`config.mk`:
```
export PLATFORM = ihp-sg13g2
export DESIGN_NAME = sle_bank_driver_flat
export DESIGN_NICKNAME = d
export VERILOG_FILES = /design/src/rtl/sle_bank_driver_if.sv /design/src/rtl/sle_bank_driver.sv /design/src/flat_wrapper.sv
export SDC_FILE = /design/constraint.sdc
export NUM_CORES = 1
export LEC_CHECK = 0
export BUFFER_PORTS_ARGS = -buffer_cell sg13g2_buf_1
export CORE_MARGIN = 35
export CORE_UTILIZATION = 49
export DETAILED_ROUTE_END_ITERATION = 7
export GPL_TIMING_DRIVEN = 1
export HOLD_SLACK_MARGIN = 0.15
export PLACE_DENSITY = 0.78
export SYNTH_ARGS = -nofsm -noshare
export SYNTH_HDL_FRONTEND = slang
export SYNTH_SLANG_ARGS = --single-unit
```
`constraint.sdc`:
```
create_clock -name i_clk -period 0.9 [get_ports i_clk]
set_clock_uncertainty 0.05 [all_clocks]
set_input_delay 0.135 -clock i_clk [delete_from_list [all_inputs] [get_ports i_clk]]
set_output_delay 0.135 -clock i_clk [all_outputs]
set_load 0.03 [all_outputs]
```
`src/rtl/sle_bank_driver_if.sv`:
```
// ---------------------------------------------------------------------------
// sle_bank_driver_if
// Command handshake between a sequencer and the SLE bank driver.
//
// Signals
//   cmd_valid  command present (master -> slave)
//   cmd_ready  driver accepts a command this cycle (slave -> master)
//   cmd_op     00 NOP, 01 LOAD, 10 CLEAR, 11 SHIFT
//   cmd_data   LOAD value; bit 0 is the SHIFT serial-in bit
//   cmd_count  SHIFT repeat count minus one
// ---------------------------------------------------------------------------
interface sle_bank_driver_if #(
    parameter int WIDTH = 8
);
    logic             cmd_valid;
    logic             cmd_ready;
    logic [1:0]       cmd_op;
    logic [WIDTH-1:0] cmd_data;
    logic [3:0]       cmd_count;

    modport master (
        output cmd_valid,
        output cmd_op,
        output cmd_data,
        output cmd_count,
        input  cmd_ready
    );

    modport slave (
        input  cmd_valid,
        input  cmd_op,
        input  cmd_data,
        input  cmd_count,
        output cmd_ready
    );
endinterface

```
`src/rtl/sle_bank_driver.sv`:
```
// ---------------------------------------------------------------------------
// sle_bank_driver
// Drives the control and data pins of a bank of SLE flip-flops (D, EN, SLn,
// SD, LAT) from a simple command interface, and keeps a shadow copy of what
// the bank holds after its last enabled clock.
//
// Ports
//   i_clk     single clock, all state on the rising edge
//   i_rst     synchronous reset, active-high
//   cmd       command handshake (sle_bank_driver_if.slave)
//   o_d       bank D pins
//   o_en      bank clock enable
//   o_sln     bank synchronous load, active-low
//   o_sd      bank synchronous-load data, constant SD_VAL
//   o_lat     bank latch select, constant 0 (flip-flop mode)
//   o_shadow  expected bank content after the last EN cycle
//   o_done    one-cycle pulse on a command's final drive cycle
//   o_par     (only with SLE_BANK_DRIVER_PARITY_EN) registered even parity
//             of o_shadow
//
// Build option
//   SLE_BANK_DRIVER_PARITY_EN  adds o_par; absent in the default build.
//
// States
//   state   | meaning
//   --------+-------------------------------------------------------------
//   S_IDLE  | waiting for a command, cmd_ready high, bank held (EN=0)
//   S_LOAD  | single drive cycle writing the latched value through D
//   S_CLEAR | single drive cycle pulsing SLn low so the bank takes SD_VAL
//   S_SHIFT | one or more drive cycles shifting the serial-in bit into D
// ---------------------------------------------------------------------------
module sle_bank_driver #(
    parameter int               WIDTH  = 8,
    parameter logic [WIDTH-1:0] SD_VAL = '0
) (
    input  logic                i_clk,
    input  logic                i_rst,
    sle_bank_driver_if.slave    cmd,
    output logic [WIDTH-1:0]    o_d,
    output logic                o_en,
    output logic                o_sln,
    output logic [WIDTH-1:0]    o_sd,
    output logic                o_lat,
    output logic [WIDTH-1:0]    o_shadow,
    output logic                o_done
`ifdef SLE_BANK_DRIVER_PARITY_EN
    ,
    output logic                o_par
`endif
);

    typedef enum logic [1:0] {
        S_IDLE  = 2'd0,
        S_LOAD  = 2'd1,
        S_CLEAR = 2'd2,
        S_SHIFT = 2'd3
    } state_t;

    localparam logic [1:0] OP_NOP   = 2'b00;
    localparam logic [1:0] OP_LOAD  = 2'b01;
    localparam logic [1:0] OP_CLEAR = 2'b10;
    localparam logic [1:0] OP_SHIFT = 2'b11;

    state_t           r_state;
    logic [WIDTH-1:0] r_d;
    logic             r_en;
    logic             r_sln;
    logic             r_done;
    logic [WIDTH-1:0] r_shadow;
    logic [3:0]       r_cnt;
    logic             r_sin;
    logic             w_accept;

    // Ready is held low during reset so nothing is accepted on the edge that
    // is clearing the block.
    assign cmd.cmd_ready = (r_state == S_IDLE) && !i_rst;
    assign w_accept      = cmd.cmd_valid && cmd.cmd_ready;

    assign o_sd  = SD_VAL;
    assign o_lat = 1'b0;

    // Drive values are computed on the accepting edge so each first drive
    // cycle lands exactly one cycle after acceptance. The shadow is updated
    // on the edge that ends a drive cycle, i.e. the edge at which the bank
    // itself captures the driven value.
    always_ff @(posedge i_clk) begin
        if (i_rst) begin
            r_state  <= S_IDLE;
            r_d      <= '0;
            r_en     <= 1'b0;
            r_sln    <= 1'b1;
            r_done   <= 1'b0;
            r_shadow <= '0;
            r_cnt    <= 4'd0;
            r_sin    <= 1'b0;
        end else begin
            case (r_state)
                S_IDLE: begin
                    r_en   <= 1'b0;
                    r_sln  <= 1'b1;
                    r_done <= 1'b0;
                    r_d    <= r_shadow;
                    if (w_accept) begin
                        case (cmd.cmd_op)
                            OP_LOAD: begin
                                r_state <= S_LOAD;
                                r_en    <= 1'b1;
                                r_d     <= cmd.cmd_data;
                                r_done  <= 1'b1;
                            end
                            OP_CLEAR: begin
                                r_state <= S_CLEAR;
                                r_en    <= 1'b1;
                                r_sln   <= 1'b0;
                                r_d     <= r_shadow;
                                r_done  <= 1'b1;
                            end
                            OP_SHIFT: begin
                                r_state <= S_SHIFT;
                                r_en    <= 1'b1;
                                r_sin   <= cmd.cmd_data[0];
                                r_d     <= {r_shadow[WIDTH-2:0], cmd.cmd_data[0]};
                                r_cnt   <= cmd.cmd_count;
                                r_done  <= (cmd.cmd_count == 4'd0);
                            end
                            default: begin
                                // NOP: accepted and dropped.
                                r_state <= S_IDLE;
                            end
                        endcase
                    end
                end

                S_LOAD: begin
                    r_shadow <= r_d;
                    r_en     <= 1'b0;
                    r_done   <= 1'b0;
                    r_state  <= S_IDLE;
                end

                S_CLEAR: begin
                    r_shadow <= SD_VAL;
                    r_d      <= SD_VAL;
                    r_en     <= 1'b0;
                    r_sln    <= 1'b1;
                    r_done   <= 1'b0;
                    r_state  <= S_IDLE;
                end

                S_SHIFT: begin
                    r_shadow <= r_d;
                    if (r_cnt == 4'd0) begin
                        r_en    <= 1'b0;
                        r_done  <= 1'b0;
                        r_state <= S_IDLE;
                    end else begin
                        // Counter stops at zero; it never wraps.
                        r_d    <= {r_d[WIDTH-2:0], r_sin};
                        r_cnt  <= r_cnt - 4'd1;
                        r_done <= (r_cnt == 4'd1);
                    end
                end

                default: begin
                    r_state <= S_IDLE;
                    r_en    <= 1'b0;
                    r_sln   <= 1'b1;
                    r_done  <= 1'b0;
                end
            endcase
        end
    end

    assign o_d      = r_d;
    assign o_en     = r_en;
    assign o_sln    = r_sln;
    assign o_done   = r_done;
    assign o_shadow = r_shadow;

`ifdef SLE_BANK_DRIVER_PARITY_EN
    logic r_par;

    always_ff @(posedge i_clk) begin
        if (i_rst) begin
            r_par <= 1'b0;
        end else begin
            r_par <= ^r_shadow;
        end
    end

    assign o_par = r_par;
`endif

endmodule

```
`src/flat_wrapper.sv`:
```
// flat-port wrapper written by rule: the top's interface ports become plain ports
module sle_bank_driver_flat 
#(
    parameter int               WIDTH  = 8,
    parameter logic [WIDTH-1:0] SD_VAL = '0
)
  (i_clk, i_rst, o_d, o_en, o_sln, o_sd, o_lat, o_shadow, o_done, cmd_cmd_valid, cmd_cmd_op, cmd_cmd_data, cmd_cmd_count, cmd_cmd_ready);
  sle_bank_driver_if #(.WIDTH(WIDTH)) cmd_i ();
  input  logic i_clk;
  input  logic i_rst;
  output logic [WIDTH-1:0] o_d;
  output logic o_en;
  output logic o_sln;
  output logic [WIDTH-1:0] o_sd;
  output logic o_lat;
  output logic [WIDTH-1:0] o_shadow;
  output logic o_done;
  input wire logic [$bits(cmd_i.cmd_valid)-1:0] cmd_cmd_valid;
  input wire logic [$bits(cmd_i.cmd_op)-1:0] cmd_cmd_op;
  input wire logic [$bits(cmd_i.cmd_data)-1:0] cmd_cmd_data;
  input wire logic [$bits(cmd_i.cmd_count)-1:0] cmd_cmd_count;
  output wire logic [$bits(cmd_i.cmd_ready)-1:0] cmd_cmd_ready;
  assign cmd_i.cmd_valid = cmd_cmd_valid;
  assign cmd_i.cmd_op = cmd_cmd_op;
  assign cmd_i.cmd_data = cmd_cmd_data;
  assign cmd_i.cmd_count = cmd_cmd_count;
  assign cmd_cmd_ready = cmd_i.cmd_ready;
  sle_bank_driver #(.WIDTH(WIDTH), .SD_VAL(SD_VAL)) u_core (.i_clk(i_clk), .i_rst(i_rst), .cmd(cmd_i), .o_d(o_d), .o_en(o_en), .o_sln(o_sln), .o_sd(o_sd), .o_lat(o_lat), .o_shadow(o_shadow), .o_done(o_done));
endmodule
```
# After elaboration in Yosys (flattened, before gate mapping)
# Cells that the tools add are included.
# classes
muxes,24
eq_ne,11
n_reduce_logical,18
addsub,1
# ops
op,n
$pmux W8 S2,2
$pmux W8 S3,1
$mux W8,2
$mux W4,3
$pmux W2 S3,2
$eq A2 B2 Y1 const B,4
$logic_not A4 Y1,2
$pmux W4 S2,1
$mux W1,7
$pmux W1 S3,2
$reduce_bool A2 Y1,3
$reduce_or A2 Y1,3
$eq A2 B1 Y1 const B,2
$eq A4 B1 Y1 const B,1
$mux W2,2
$ne A2 B1 Y1 const B,2
$ne A2 B2 Y1 const B,2
$pmux W1 S2,2
$reduce_and A2 Y1,2
$reduce_and A4 Y1,1
$sub A4 B1 Y4 const B,1
$reduce_and A3 Y1,1
$reduce_bool A3 Y1,1
$reduce_or A3 Y1,1
other kinds (3),4
# word_totals
in_bits,17
output_inout_bits,29
ff_bits,26

# Longest topological paths before layout
# Gate-level depths: netlist (run 1).
# depth
depth_word,5
mapped_depth,6
depth_no_buf,4

# Least setup slack after synthesis (run 1)
# Ideal clock, no wire load.
# synth_timing
kind,flip-flop to flip-flop
start,register u_core.r_state[0]
end,register u_core.r_cnt[1]
period_less_slack_ns,0.973
path_stages_with_launch,7
t_required_ns,0.733
n_path_buf,2
arrival_time_ns,0.806
setup_time_ns,0.117
setup_slack_ns,-0.073
cell_sequence,dfrbpq_1 > buf_4 > and2_1 > buf_2 > nand2_1 > a221oi_1 > a21o_1
# synth_between
elab_chain_cells,5
elab_cells_between_ends,10
cone_classes,eq/ne (4); mux (1); reduce/logical (5)
# synth_lines
item,line_no,source
start: declaration,sle_bank_driver.sv:64,state_t r_state;
start signal: assignment,sle_bank_driver.sv:88,r_state <= S_IDLE;
start signal: assignment,sle_bank_driver.sv:106,r_state <= S_LOAD;
start signal: assignment,sle_bank_driver.sv:112,r_state <= S_CLEAR;
$logic_not A2 Y1,"sle_bank_driver.sv:76, sle_bank_driver.sv:97",
$logic_and A1 B1 Y1,sle_bank_driver.sv:76,assign cmd.cmd_ready = (r_state == S_IDLE) && !i_rst;
$logic_and A1 B1 Y1,sle_bank_driver.sv:77,assign w_accept = cmd.cmd_valid && cmd.cmd_ready;
$ne A2 B1 Y1 (no line),-,
$reduce_and A4 Y1 (no line),-,
end signal: assignment,sle_bank_driver.sv:123,r_cnt <= cmd.cmd_count;
end signal: assignment,sle_bank_driver.sv:159,r_cnt <= r_cnt - 4'd1;
end: declaration,sle_bank_driver.sv:70,logic [3:0] r_cnt;
# Parallel ways exist; a longest one is shown, timed or not.
# A chain may end at the register's enable or synchronous reset.

# Final worst setup path (run 1)
# layout_timing
start,register u_core.r_state[0]
end,"register u_core.r_d[0], in the netlist u_core.o_d[0]"
# layout_between
elab_chain_cells,5
elab_cells_between_ends,10
cone_classes,eq/ne (3); mux (2); reduce/logical (5)
# layout_lines
item,line_no,source
$logic_not A2 Y1,"sle_bank_driver.sv:76, sle_bank_driver.sv:97",
$logic_and A1 B1 Y1,sle_bank_driver.sv:76,
$logic_and A1 B1 Y1,sle_bank_driver.sv:77,
$mux W8,sle_bank_driver.sv:103,if (w_accept) begin
$pmux W8 S3,sle_bank_driver.sv:97,case (r_state)
end signal: assignment,sle_bank_driver.sv:102,r_d <= r_shadow;
end signal: assignment,sle_bank_driver.sv:108,r_d <= cmd.cmd_data;
end signal: assignment,sle_bank_driver.sv:115,r_d <= r_shadow;
end: declaration,sle_bank_driver.sv:65,logic [WIDTH-1:0] r_d;
# Parallel ways exist; a longest one is shown, timed or not.

==> impl_summary.log, run 1 <==
INFO  metric outcome = complete, but fails checks
INFO  metric detailedPlacementHpwl = approximately 5800 um
INFO  metric vdd_ir_drop_max = around 4600 uV
INFO  metric nWellTaps = 0
INFO  metric place_inst = 290
INFO  metric avgViaCountPerCell = between 5 and 6
INFO  metric dieHeight = 147.3 um
INFO  metric drv_fanout = 0
INFO  metric n_diodes = 0
INFO  metric cts.sinks = 26
INFO  metric synth_top_cells_by_area = sg13g2_dfrbpq_1, sg13g2_o21ai_1, sg13g2_mux2_1, sg13g2_nand2b_1, sg13g2_nor2_1
INFO  metric finalSetupViolCount = 19
INFO  metric violations = setup timing
INFO  metric tightest_slew = 0.2264 ns
INFO  metric largest_fanout_on_the_critical_path = 4
INFO  metric synth.yosys.warnings = 1
INFO  metric postSynthCellCount = approximately 200
INFO  metric timing.critical_path.max_delay_family = simple AND/OR/NAND/NOR gates
INFO  metric chipWidth = between 100 and 150 um
INFO  metric detail_route.wl_per_cell = 24.28 um
INFO  metric hold_violations = 0
INFO  metric post-synth-top-area-fraction = a little over two fifths
INFO  metric leak_pwr = 119.6 nW
INFO  metric areaGrowthSynthToFinish = 37.51%
INFO  metric rows = 19
INFO  metric grt_pass1_vias = about 1700
INFO  metric clock_tree.htree_level_count = 2
INFO  metric dpl-instance-area = between 3000 and 4000 um^2
INFO  metric critical_path_source_type = flip-flop
INFO  metric netlist.top_cell.by_area = sg13g2_dfrbpq_1
INFO  metric die_area = 21690 um^2
INFO  metric tritoncts = built
INFO  metric postRouteWirelength = ~7600 um
INFO  metric reg2reg_setup_slack = -0.26 ns
INFO  metric syn-mean-instance-area = 15.01 um^2
INFO  metric antenna_found_initial = 0
INFO  metric gp_congestion = around 0.5
INFO  metric hold_class = input pin to flip-flop
INFO  metric clock_path_buffers = 2
INFO  metric first_iter_violations = 64
INFO  metric ioPinCount = between 40 and 50
INFO  metric core-area = ~5500 um^2
INFO  metric placement.io_buffers = 36
INFO  metric finalWorstSetupSlack = -0.2582 ns
INFO  metric critical_path.cell_chain = nor2_2 -> buf_2 -> nand3_1 -> buf_2 -> mux2_1 -> a221oi_1
INFO  metric via_count = 1701
INFO  metric nets = between 300 and 400
INFO  metric post_detailed_route_count_of_antenna_violating_nets = 0
INFO  metric post-route-min-period = around 1.2 ns
INFO  metric final_cell_area = 4024 um^2
INFO  metric maxSlewViolCount = 0
INFO  metric share_of_layout_cells_above_drive_strength_1 = a little under a fifth
INFO  metric cts_inserted_buffers = 5
INFO  metric ff_latch_count_synth = 26
INFO  metric synth.yosys.seq_area_share = between 40% and 50%
INFO  metric fin_cells = between 300 and 400
INFO  metric maxClockFrequency = 0.8634 GHz
INFO  metric fin_crit_sh = 128.7%
INFO  metric crit_arrival = 1.16 ns
INFO  metric max_cap_violations = 0
INFO  metric cell_at_the_root_of_the_clock_tree = sg13g2_buf_4
INFO  metric worstPathBufferInverterCount = 2
INFO  metric grt_max_degree = 9
INFO  metric yosysUniqueCellTypes = 33
INFO  metric worstSetupPathType = flip-flop to flip-flop
INFO  metric globalRouteTotalUtil = ~4.5%
INFO  metric path_common_cell = sg13g2_buf_2
INFO  metric global_route_wire_length_before_repair = 11280 um
INFO  metric post_synth_instance_area = about 3000 um^2
INFO  metric critPathRequiredTime = roughly 0.90 ns
INFO  metric clk_latency = around 0.19 ns
INFO  metric floorplan.initialDensity = around 53%
INFO  metric clk_pin_slew_worst_paths = ~0.05 ns
INFO  metric cp_slowest_cell = sg13g2_dfrbpq_2
INFO  metric crit_path_end_kind = flip-flop
INFO  metric max_stage_delay = roughly 0.20 ns
INFO  metric number_of_iterations_in_the_first_detailed_routing_pass = 4
INFO  metric power.density = roughly 590 nW/um^2
INFO  metric timing.slew.headroom = 90.97%
INFO  metric post-route-drc-count = 0
INFO  metric grt-ovfl-total = 0
INFO  metric rsz0062_at_grt = yes
-- placed cells by master (no fill, tap or decap), drive strengths merged --
cell type    instances
a21o                 3
a21oi                8
a221oi               4
a22oi                7
and2                 1
and3                 2
and4                 1
buf                103
dfrbpq              26
dlygate4sd3          3
inv                  8
mux2                 8
nand2               10
nand2b              16
nand3                9
nand3b               8
nand4                1
nor2                21
nor2b                3
nor3                 3
nor4                 3
o21ai               26
or2                  1
or3                  1
or4                  2
tiehi               26
tielo                9
-- cell usage after synthesis --
| library cell | n |
|---|---|
| sg13g2_a21o_1 | 3 |
| sg13g2_a21oi_1 | 7 |
| sg13g2_a21oi_2 | 1 |
| sg13g2_a221oi_1 | 4 |
| sg13g2_a22oi_1 | 7 |
| sg13g2_and2_1 | 1 |
| sg13g2_and3_1 | 2 |
| sg13g2_and4_1 | 1 |
| sg13g2_buf_1 | 16 |
| sg13g2_buf_2 | 3 |
| sg13g2_buf_4 | 4 |
| sg13g2_dfrbpq_1 | 26 |
| sg13g2_inv_1 | 6 |
| sg13g2_mux2_1 | 8 |
| sg13g2_nand2_1 | 9 |
| sg13g2_nand2_2 | 1 |
| sg13g2_nand2b_1 | 16 |
| sg13g2_nand3_1 | 9 |
| sg13g2_nand3b_1 | 8 |
| sg13g2_nand4_1 | 1 |
| sg13g2_nor2_1 | 20 |
| sg13g2_nor2_2 | 1 |
| sg13g2_nor2b_1 | 2 |
| sg13g2_nor2b_2 | 1 |
| sg13g2_nor3_1 | 3 |
| sg13g2_nor4_1 | 2 |
| sg13g2_nor4_2 | 1 |
| sg13g2_o21ai_1 | 26 |
| sg13g2_or2_1 | 1 |
| sg13g2_or3_1 | 1 |
| sg13g2_or4_1 | 2 |
| sg13g2_tiehi | 1 |
| sg13g2_tielo | 1 |
-- worst min-delay path: cells and delay by family --
family | cells | cell delay, ns
simple gates | 1 | 0.03
compound gates | 2 | 0.14
buf+inv | 1 | 0.06
-- path summary, 6_finish.rpt --
check / from / cells past startpoint / endpoint
min: cmd_cmd_count[1] / 4 / u_core.r_cnt[1]
min reg2reg: u_core.r_sin / 2 / u_core.r_sin
max reg2reg: u_core.r_state[0] / 6 / u_core.o_d[0]
max: u_core.r_state[0] / 6 / u_core.o_d[0]
-- through the flow --
stage	utilization [%]	TNS, ns	setup WS, ns	power [W]	hold WS (ns)
floorplan	-	-0.3689	-0.03722	0.001794	0.1908
global placement	65.95	-1.197	-0.1366	0.001867	0.2497
detailed placement	65.95	-1.705	-0.1854	0.001873	0.2540
CTS	70.20	-2.169	-0.1627	0.002348	0.1533
global route	72.96	-4.580	-0.2975	0.002444	0.1778
finish	72.96	-3.557	-0.2582	0.002367	0.1686
-- cells by family (layout without fill, tap and decap cells) --
logic type             after synthesis  in the layout  synth area share (%)
AND/OR/NAND/NOR                     82             82                 26.41
AO/OA/AOI/OAI                       48             48                 16.61
buffers and inverters               29            114                 7.998
flip-flops                          26             26                 43.53
multiplexers                         8              8                 4.960
other                                2             35                0.4960
-- layer usage --
layer	up-vias	wire, um	GRT usage [%]
Metal4	0	119	0
Metal1	892	-	-
Metal5	-	0	0
Metal2	776	4381	11.84
Metal3	33	3099	6.865
-- registers in the layout, indices dropped and copies added, names as in the netlist --
register / count
u_core.o_en: 1
u_core.r_cnt: 4
u_core.o_d: 8
u_core.r_sin: 1
u_core.r_state: 2
u_core.o_done: 1
u_core.o_shadow: 8
u_core.o_sln: 1
-- final cells by class --
cell class / count / area, um^2
tie cells: 35 / 254.0
multi-input cells: 138 / 1461
flip-flops and latches: 26 / 1283
inverters: 6 / 32.66
clock buffers: 5 / 72.58
fillers: 257 / 1491
repair buffers: 101 / 910.8
clock inverters: 2 / 10.89
-- where the power goes --
part | total [W] | internal (W) | switching, W
Combinational | 0.000310 | 0.000128 | 0.000182
Clock | 0.000462 | 0.000212 | 0.000250
Sequential | 0.00159 | 0.00158 | 0.0000114
Total | 0.00237 | 0.00192 | 0.000443
-- repair_timing --
item                                   in CTS  in global routing
pin swaps                                   4                 11
setup buffers                               8                  6
setup endpoints to repair                  19                 26
endpoints found under the hold margin       2                  1
resized for setup                          12                 22
hold buffers                                2                  1
(Power assumes the default switching activity.)
==> inputs of run 2 (changes only) <==
- CAP_MARGIN: not set -> 20
- PLACE_DENSITY: 0.78 -> 0.76
==> impl_summary.log, run 2 (synthesized netlist as in run 1, its figures left out) <==
INFO  metric areaGrowthSynthToFinish = 38.50%
INFO  metric post-route-drc-count = 0
INFO  metric nWellTaps = 0
INFO  metric clock_path_buffers = 2
INFO  metric hold_class = input pin to flip-flop
INFO  metric cts_inserted_buffers = 5
INFO  metric grt-ovfl-total = 0
INFO  metric n_diodes = 0
INFO  metric globalRouteTotalUtil = roughly 4.5%
INFO  metric post_detailed_route_count_of_antenna_violating_nets = 0
INFO  metric number_of_iterations_in_the_first_detailed_routing_pass = 4
INFO  metric grt_max_degree = 9
INFO  metric rsz0062_at_grt = yes
INFO  metric maxSlewViolCount = 0
INFO  metric ioPinCount = 46
INFO  metric worst_hold_launch = cmd_cmd_count[2]
INFO  metric reg2reg_setup_slack = -0.17 ns
INFO  metric tightest_slew = about 0.17 ns
INFO  metric fin_cells = a little over 300
INFO  metric tritoncts = built
INFO  metric drv_fanout = 0
INFO  metric critical_path.reg2reg.startpoint = u_core.r_state[0]
INFO  metric hold_violations = 0
INFO  metric place_inst = ~290
INFO  metric cts.sinks = 26
INFO  metric crit_arrival = about 1.1 ns
INFO  metric antenna_found_initial = 0
INFO  metric gp_congestion = 0.5229
INFO  metric finalPower = about 0.0024 W
INFO  metric layout.core_utilization = about three quarters
INFO  metric most_common_cell_after_layout_fill_and_taps_aside = sg13g2_buf_1
INFO  metric outcome = complete, but fails checks
INFO  metric power.density = just under 600 nW/um^2
INFO  metric leak_pwr = ~110 nW
INFO  metric rows = 19
INFO  metric fin_crit_sh = 118.6%
INFO  metric grt_pass1_vias = approximately 1700
INFO  metric maxClockFrequency = 0.9367 GHz
INFO  metric vdd_ir_drop_max = ~6200 uV
INFO  metric die_area = about 22000 um^2
INFO  metric critPathRequiredTime = between 0.9 and 1 ns
INFO  metric final_cell_mix = sg13g2_buf_1, sg13g2_o21ai_1, sg13g2_tiehi, sg13g2_dfrbpq_1, sg13g2_nor2_1
INFO  metric clk_pin_slew_worst_paths = ~0.050 ns
INFO  metric timing.slew.headroom = ~93%
INFO  metric cell_at_the_root_of_the_clock_tree = sg13g2_buf_4
INFO  metric nets = 325
INFO  metric finalWorstSetupSlack = -0.1676 ns
INFO  metric avgViaCountPerCell = between 5 and 6
INFO  metric chipWidth = 147.3 um
INFO  metric critical_path_source_type = flip-flop
INFO  metric finalSetupViolCount = 19
INFO  metric clk_latency = approximately 0.19 ns
INFO  metric clock_tree.htree_level_count = 2
INFO  metric worstSetupPathType = flip-flop to flip-flop
INFO  metric dieHeight = about 150 um
INFO  metric first_iter_violations = about 110
INFO  metric post-route-min-period = 1.068 ns
INFO  metric detailedPlacementHpwl = 5750 um
INFO  metric fillCellCount = between 200 and 300
INFO  metric floorplan.initialDensity = a little over half
INFO  metric max_cap_violations = 0
INFO  metric critical_path.startpoint = u_core.r_state[0]
INFO  metric share_of_layout_cells_above_drive_strength_1 = between 10% and 20%
INFO  metric crit_path_end_kind = flip-flop
INFO  metric postRouteWirelength = a little under 8000 um
INFO  metric global_route_wire_length_before_repair = between 10000 and 15000 um
INFO  metric largest_fanout_on_the_critical_path = 4
INFO  metric detail_route.wl_per_cell = approximately 25 um
INFO  metric violations = setup timing
INFO  metric via_count = between 1500 and 2000
INFO  metric placement.io_buffers = 36
INFO  metric core-area = around 5500 um^2
run 2: final cells by class:
| cell class | count | area [um^2] | share of cell area [%] |
|---|---|---|---|
| Sequential cell | 26 | 1283 | 31.65 |
| Multi-Input combinational cell | 138 | 1461 | 36.03 |
| Clock buffer | 5 | 72.58 | 1.791 |
| Timing Repair Buffer | 96 | 939.9 | 23.19 |
| Tie cell | 35 | 254.0 | 6.267 |
| Clock inverter | 2 | 10.89 | 0.2686 |
| Inverter | 6 | 32.66 | 0.8057 |
run 2: path summary, 6_finish.rpt:
path                                        end  cells past startpoint
worst min-delay path            u_core.r_cnt[2]                      4
worst max-delay path            u_core.r_cnt[1]                      6
worst max register to register  u_core.r_cnt[1]                      6
worst min register to register    u_core.o_d[7]                      2
run 2: report_power, final:
part | total (W) | switching (W) | internal [W]
clock | 0.000460 | 0.000247 | 0.000212
sequential | 0.00160 | 0.0000121 | 0.00158
combinational | 0.000325 | 0.000183 | 0.000142
run 2: what timing repair did:
| item | CTS | global route |
|---|---|---|
| setup buffers | 11 | 5 |
| hold buffers | 3 | 0 |
| resized for setup | 17 | 27 |
| endpoints found under the hold margin | 3 | 0 |
| endpoints found under the setup margin | 21 | 25 |
| pin swaps | 11 | 10 |
run 2: through the flow:
stage	instance area (um^2)	worst slack, ns	hold WS [ns]	TNS [ns]
global placement	3612	-0.1432	0.2509	-1.633
detailed placement	3612	-0.1613	0.2527	-1.798
floorplan	3202	-0.03722	0.1908	-0.3689
global route	4053	-0.2118	0.1734	-2.886
CTS	3912	-0.1306	0.1635	-1.542
finish	4053	-0.1676	0.1751	-2.090
run 2: per-layer routing:
layer	wire length (um)	share of wire [%]	track usage [%]	vias to the layer above
Metal3	3348	43	7.156	51
Metal4	174	2.3	0	0
Metal1	-	-	-	883
Metal5	0	0	0	-
Metal2	4175	54	11.19	766
run 2: worst max-delay path: stages (launching register included):
cell and delay, ns:
sg13g2_dfrbpq_2 0.20, sg13g2_nor2_2 0.10, sg13g2_buf_1 0.10, sg13g2_nand4_1 0.10, sg13g2_buf_2 0.13, sg13g2_a221oi_1 0.17
sg13g2_a21o_1 0.10
==> inputs of run 3 (changes only) <==
--- a/config.mk
+++ b/config.mk
@@ -13,5 +13,6 @@
 export GPL_TIMING_DRIVEN = 1
 export HOLD_SLACK_MARGIN = 0.15
-export PLACE_DENSITY = 0.76
+export PLACE_DENSITY = 0.78
+export SLEW_MARGIN = 0
 export SYNTH_ARGS = -nofsm -noshare
 export SYNTH_HDL_FRONTEND = slang
==> constraint.sdc (replaced) <==
create_clock -name i_clk -period 0.9 [get_ports i_clk]
set_clock_uncertainty 0.05 [all_clocks]
set_input_delay 0.09 -clock i_clk [delete_from_list [all_inputs] [get_ports i_clk]]
set_output_delay 0.09 -clock i_clk [all_outputs]
set_load 0.03 [all_outputs]
==> impl_summary.log, run 3 (synthesized netlist as in run 1, its figures left out) <==
INFO  metric post_detailed_route_count_of_antenna_violating_nets = 0
INFO  metric timing.critical_path.max_delay_family = simple AND/OR/NAND/NOR gates
INFO  metric place_inst = roughly 290
INFO  metric antenna_found_initial = 0
INFO  metric cts_inserted_buffers = 5
INFO  metric timing.slew.headroom = about 92%
INFO  metric global_route_wire_length_before_repair = between 10000 and 15000 um
INFO  metric final_cell_mix = sg13g2_buf_1, sg13g2_o21ai_1, sg13g2_tiehi, sg13g2_dfrbpq_1, sg13g2_buf_2
INFO  metric core-area = 5516 um^2
INFO  metric dp_worst_setup_slack = -0.1320 ns
INFO  metric power.density = ~570 nW/um^2
INFO  metric metal4WireLength = around 440 um
INFO  metric nets = 331
INFO  metric maxSlewViolCount = 0
INFO  metric wl_metal2 = roughly 4400 um
INFO  metric cp_slowest_cell = sg13g2_dfrbpq_2
INFO  metric cell_at_the_root_of_the_clock_tree = sg13g2_buf_4
INFO  metric critPathRequiredTime = about 0.93 ns
INFO  metric detail_route.wl_per_cell = around 26 um
INFO  metric multi_input_comb_area = roughly 1500 um^2
INFO  metric max_cap_violations = 0
INFO  metric first_iter_violations = about 180
INFO  metric maxClockFrequency = between 0.9 and 1 GHz
INFO  metric nWellTaps = 0
INFO  metric grt_pass1_vias = roughly 1700
INFO  metric max_stage_delay = around 0.21 ns
INFO  metric worstSetupPathType = flip-flop to flip-flop
INFO  metric share_of_layout_cells_above_drive_strength_1 = about 20%
INFO  metric clock_path_buffers = 2
INFO  metric drv_fanout = 0
INFO  metric crit_path_end_kind = flip-flop
INFO  metric ioPinCount = 46
INFO  metric clk_latency = around 0.2 ns
INFO  metric layout.core_utilization = between 70 and 80%
INFO  metric tritoncts = built
INFO  metric hold_violations = 0
INFO  metric final-seq-area = around 1300 um^2
INFO  metric violations = setup timing
INFO  metric most_common_cell_after_layout_fill_and_taps_aside = sg13g2_buf_1
INFO  metric post-route-drc-count = 0
INFO  metric postRouteWirelength = 8049 um
INFO  metric areaGrowthSynthToFinish = 44.33%
INFO  metric grt-ovfl-total = 0
INFO  metric finalWorstSetupSlack = -0.1569 ns
INFO  metric rows = 19
INFO  metric final_cell_area = roughly 4200 um^2
INFO  metric critical_path.cell_chain = nor2_2 -> buf_2 -> buf_8 -> nand3_1 -> a21o_1 -> a21oi_2
INFO  metric floorplan.initialDensity = between 50 and 60%
INFO  metric n_diodes = 0
INFO  metric dieHeight = approximately 150 um
INFO  metric rsz0062_at_grt = yes
INFO  metric clock_tree.htree_level_count = 2
INFO  metric via_count = about 1800
INFO  metric leak_pwr = 115.2 nW
INFO  metric crit_arrival = approximately 1.1 ns
INFO  metric critical_path_source_type = flip-flop
INFO  metric worstPathBufferInverterCount = 2
INFO  metric largest_fanout_on_the_critical_path = 5
INFO  metric tightest_slew = 0.1976 ns
INFO  metric post-route-min-period = between 1 and 1.5 ns
INFO  metric fin_cells = 314
INFO  metric fin_crit_sh = 117.4%
INFO  metric detailedPlacementHpwl = around 5800 um
INFO  metric chipWidth = between 100 and 150 um
INFO  metric finalSetupViolCount = 19
INFO  metric grt_max_degree = 9
INFO  metric outcome = complete, but fails checks
INFO  metric vdd_ir_drop_max = between 7000 and 8000 uV
INFO  metric hold_class = input pin to flip-flop
INFO  metric number_of_iterations_in_the_first_detailed_routing_pass = 4
INFO  metric wl_metal3 = roughly 3200 um
INFO  metric die_area = roughly 22000 um^2
INFO  metric dpl-instance-area = 3612 um^2
INFO  metric fillCellCount = about 230
INFO  metric globalRouteTotalUtil = about 4.6%
INFO  metric cts.sinks = 26
INFO  metric placement.io_buffers = 36
INFO  metric gp_congestion = 0.4914
INFO  metric clk_pin_slew_worst_paths = around 0.050 ns
INFO  metric avgViaCountPerCell = 5.675
==> run 3: metrics by stage <==
stage,hold WS [ns],TNS [ns],total power (W)
floorplan,0.1458,-0.3689,0.001794
global placement,0.2358,-1.266,0.001867
detailed placement,0.2469,-1.757,0.001873
CTS,0.1533,-1.356,0.002371
global route,0.1563,-3.007,0.002479
finish,0.1517,-2.086,0.002418
==> run 3: timing repair <==
item                                    4_1_cts  5_1_grt
endpoints found under the setup margin       19       26
hold endpoints to repair                      7        0
setup buffers                                10        5
cloned                                        0        0
pin swaps                                     7       18
gates resized for setup                      26       28
hold buffers                                  6        0
==> run 3: worst reg2reg max path: stages, from the launching register on <==
cell             delay (ns)
sg13g2_dfrbpq_2        0.21
sg13g2_nor2_2          0.10
sg13g2_buf_2           0.11
sg13g2_buf_8           0.07
sg13g2_nand3_1         0.17
sg13g2_a21o_1          0.18
sg13g2_a21oi_2         0.06
==> run 3: where the power goes <==
part / switching (W) / internal (W)
sequential: 0.0000123 / 0.00158
combinational: 0.000187 / 0.000158
clock: 0.000265 / 0.000213
==> run 3: worst paths after layout <==
kind                                      end  slack (ns)         startpoint  depth (start not counted)
worst max-delay path            u_core.o_done       -0.16  u_core.r_state[0]                          6
worst min-delay path            u_core.o_d[3]        0.15    cmd_cmd_data[3]                          4
worst max register to register  u_core.o_done       -0.16  u_core.r_state[0]                          6
worst min register to register  u_core.o_d[7]        0.28      u_core.o_d[7]                          2
==> run 3: layout make-up <==
type,count,share of cell area [%]
clock inverters,2,0.2577
repair buffers,102,25.99
tie cells,35,6.014
inverters,6,0.7732
flip-flops and latches,26,30.41
clock buffers,5,1.718
multi-input cells,138,34.84
==> run 3: per-layer routing <==
| metal | vias up | track usage, % | share of wire [%] |
|---|---|---|---|
| Metal1 | 898 | - | - |
| Metal2 | 799 | 12.23 | 54 |
| Metal3 | 83 | 6.800 | 40 |
| Metal4 | 2 | 0.1424 | 5.5 |
| Metal5 | - | 0 | 0.15 |
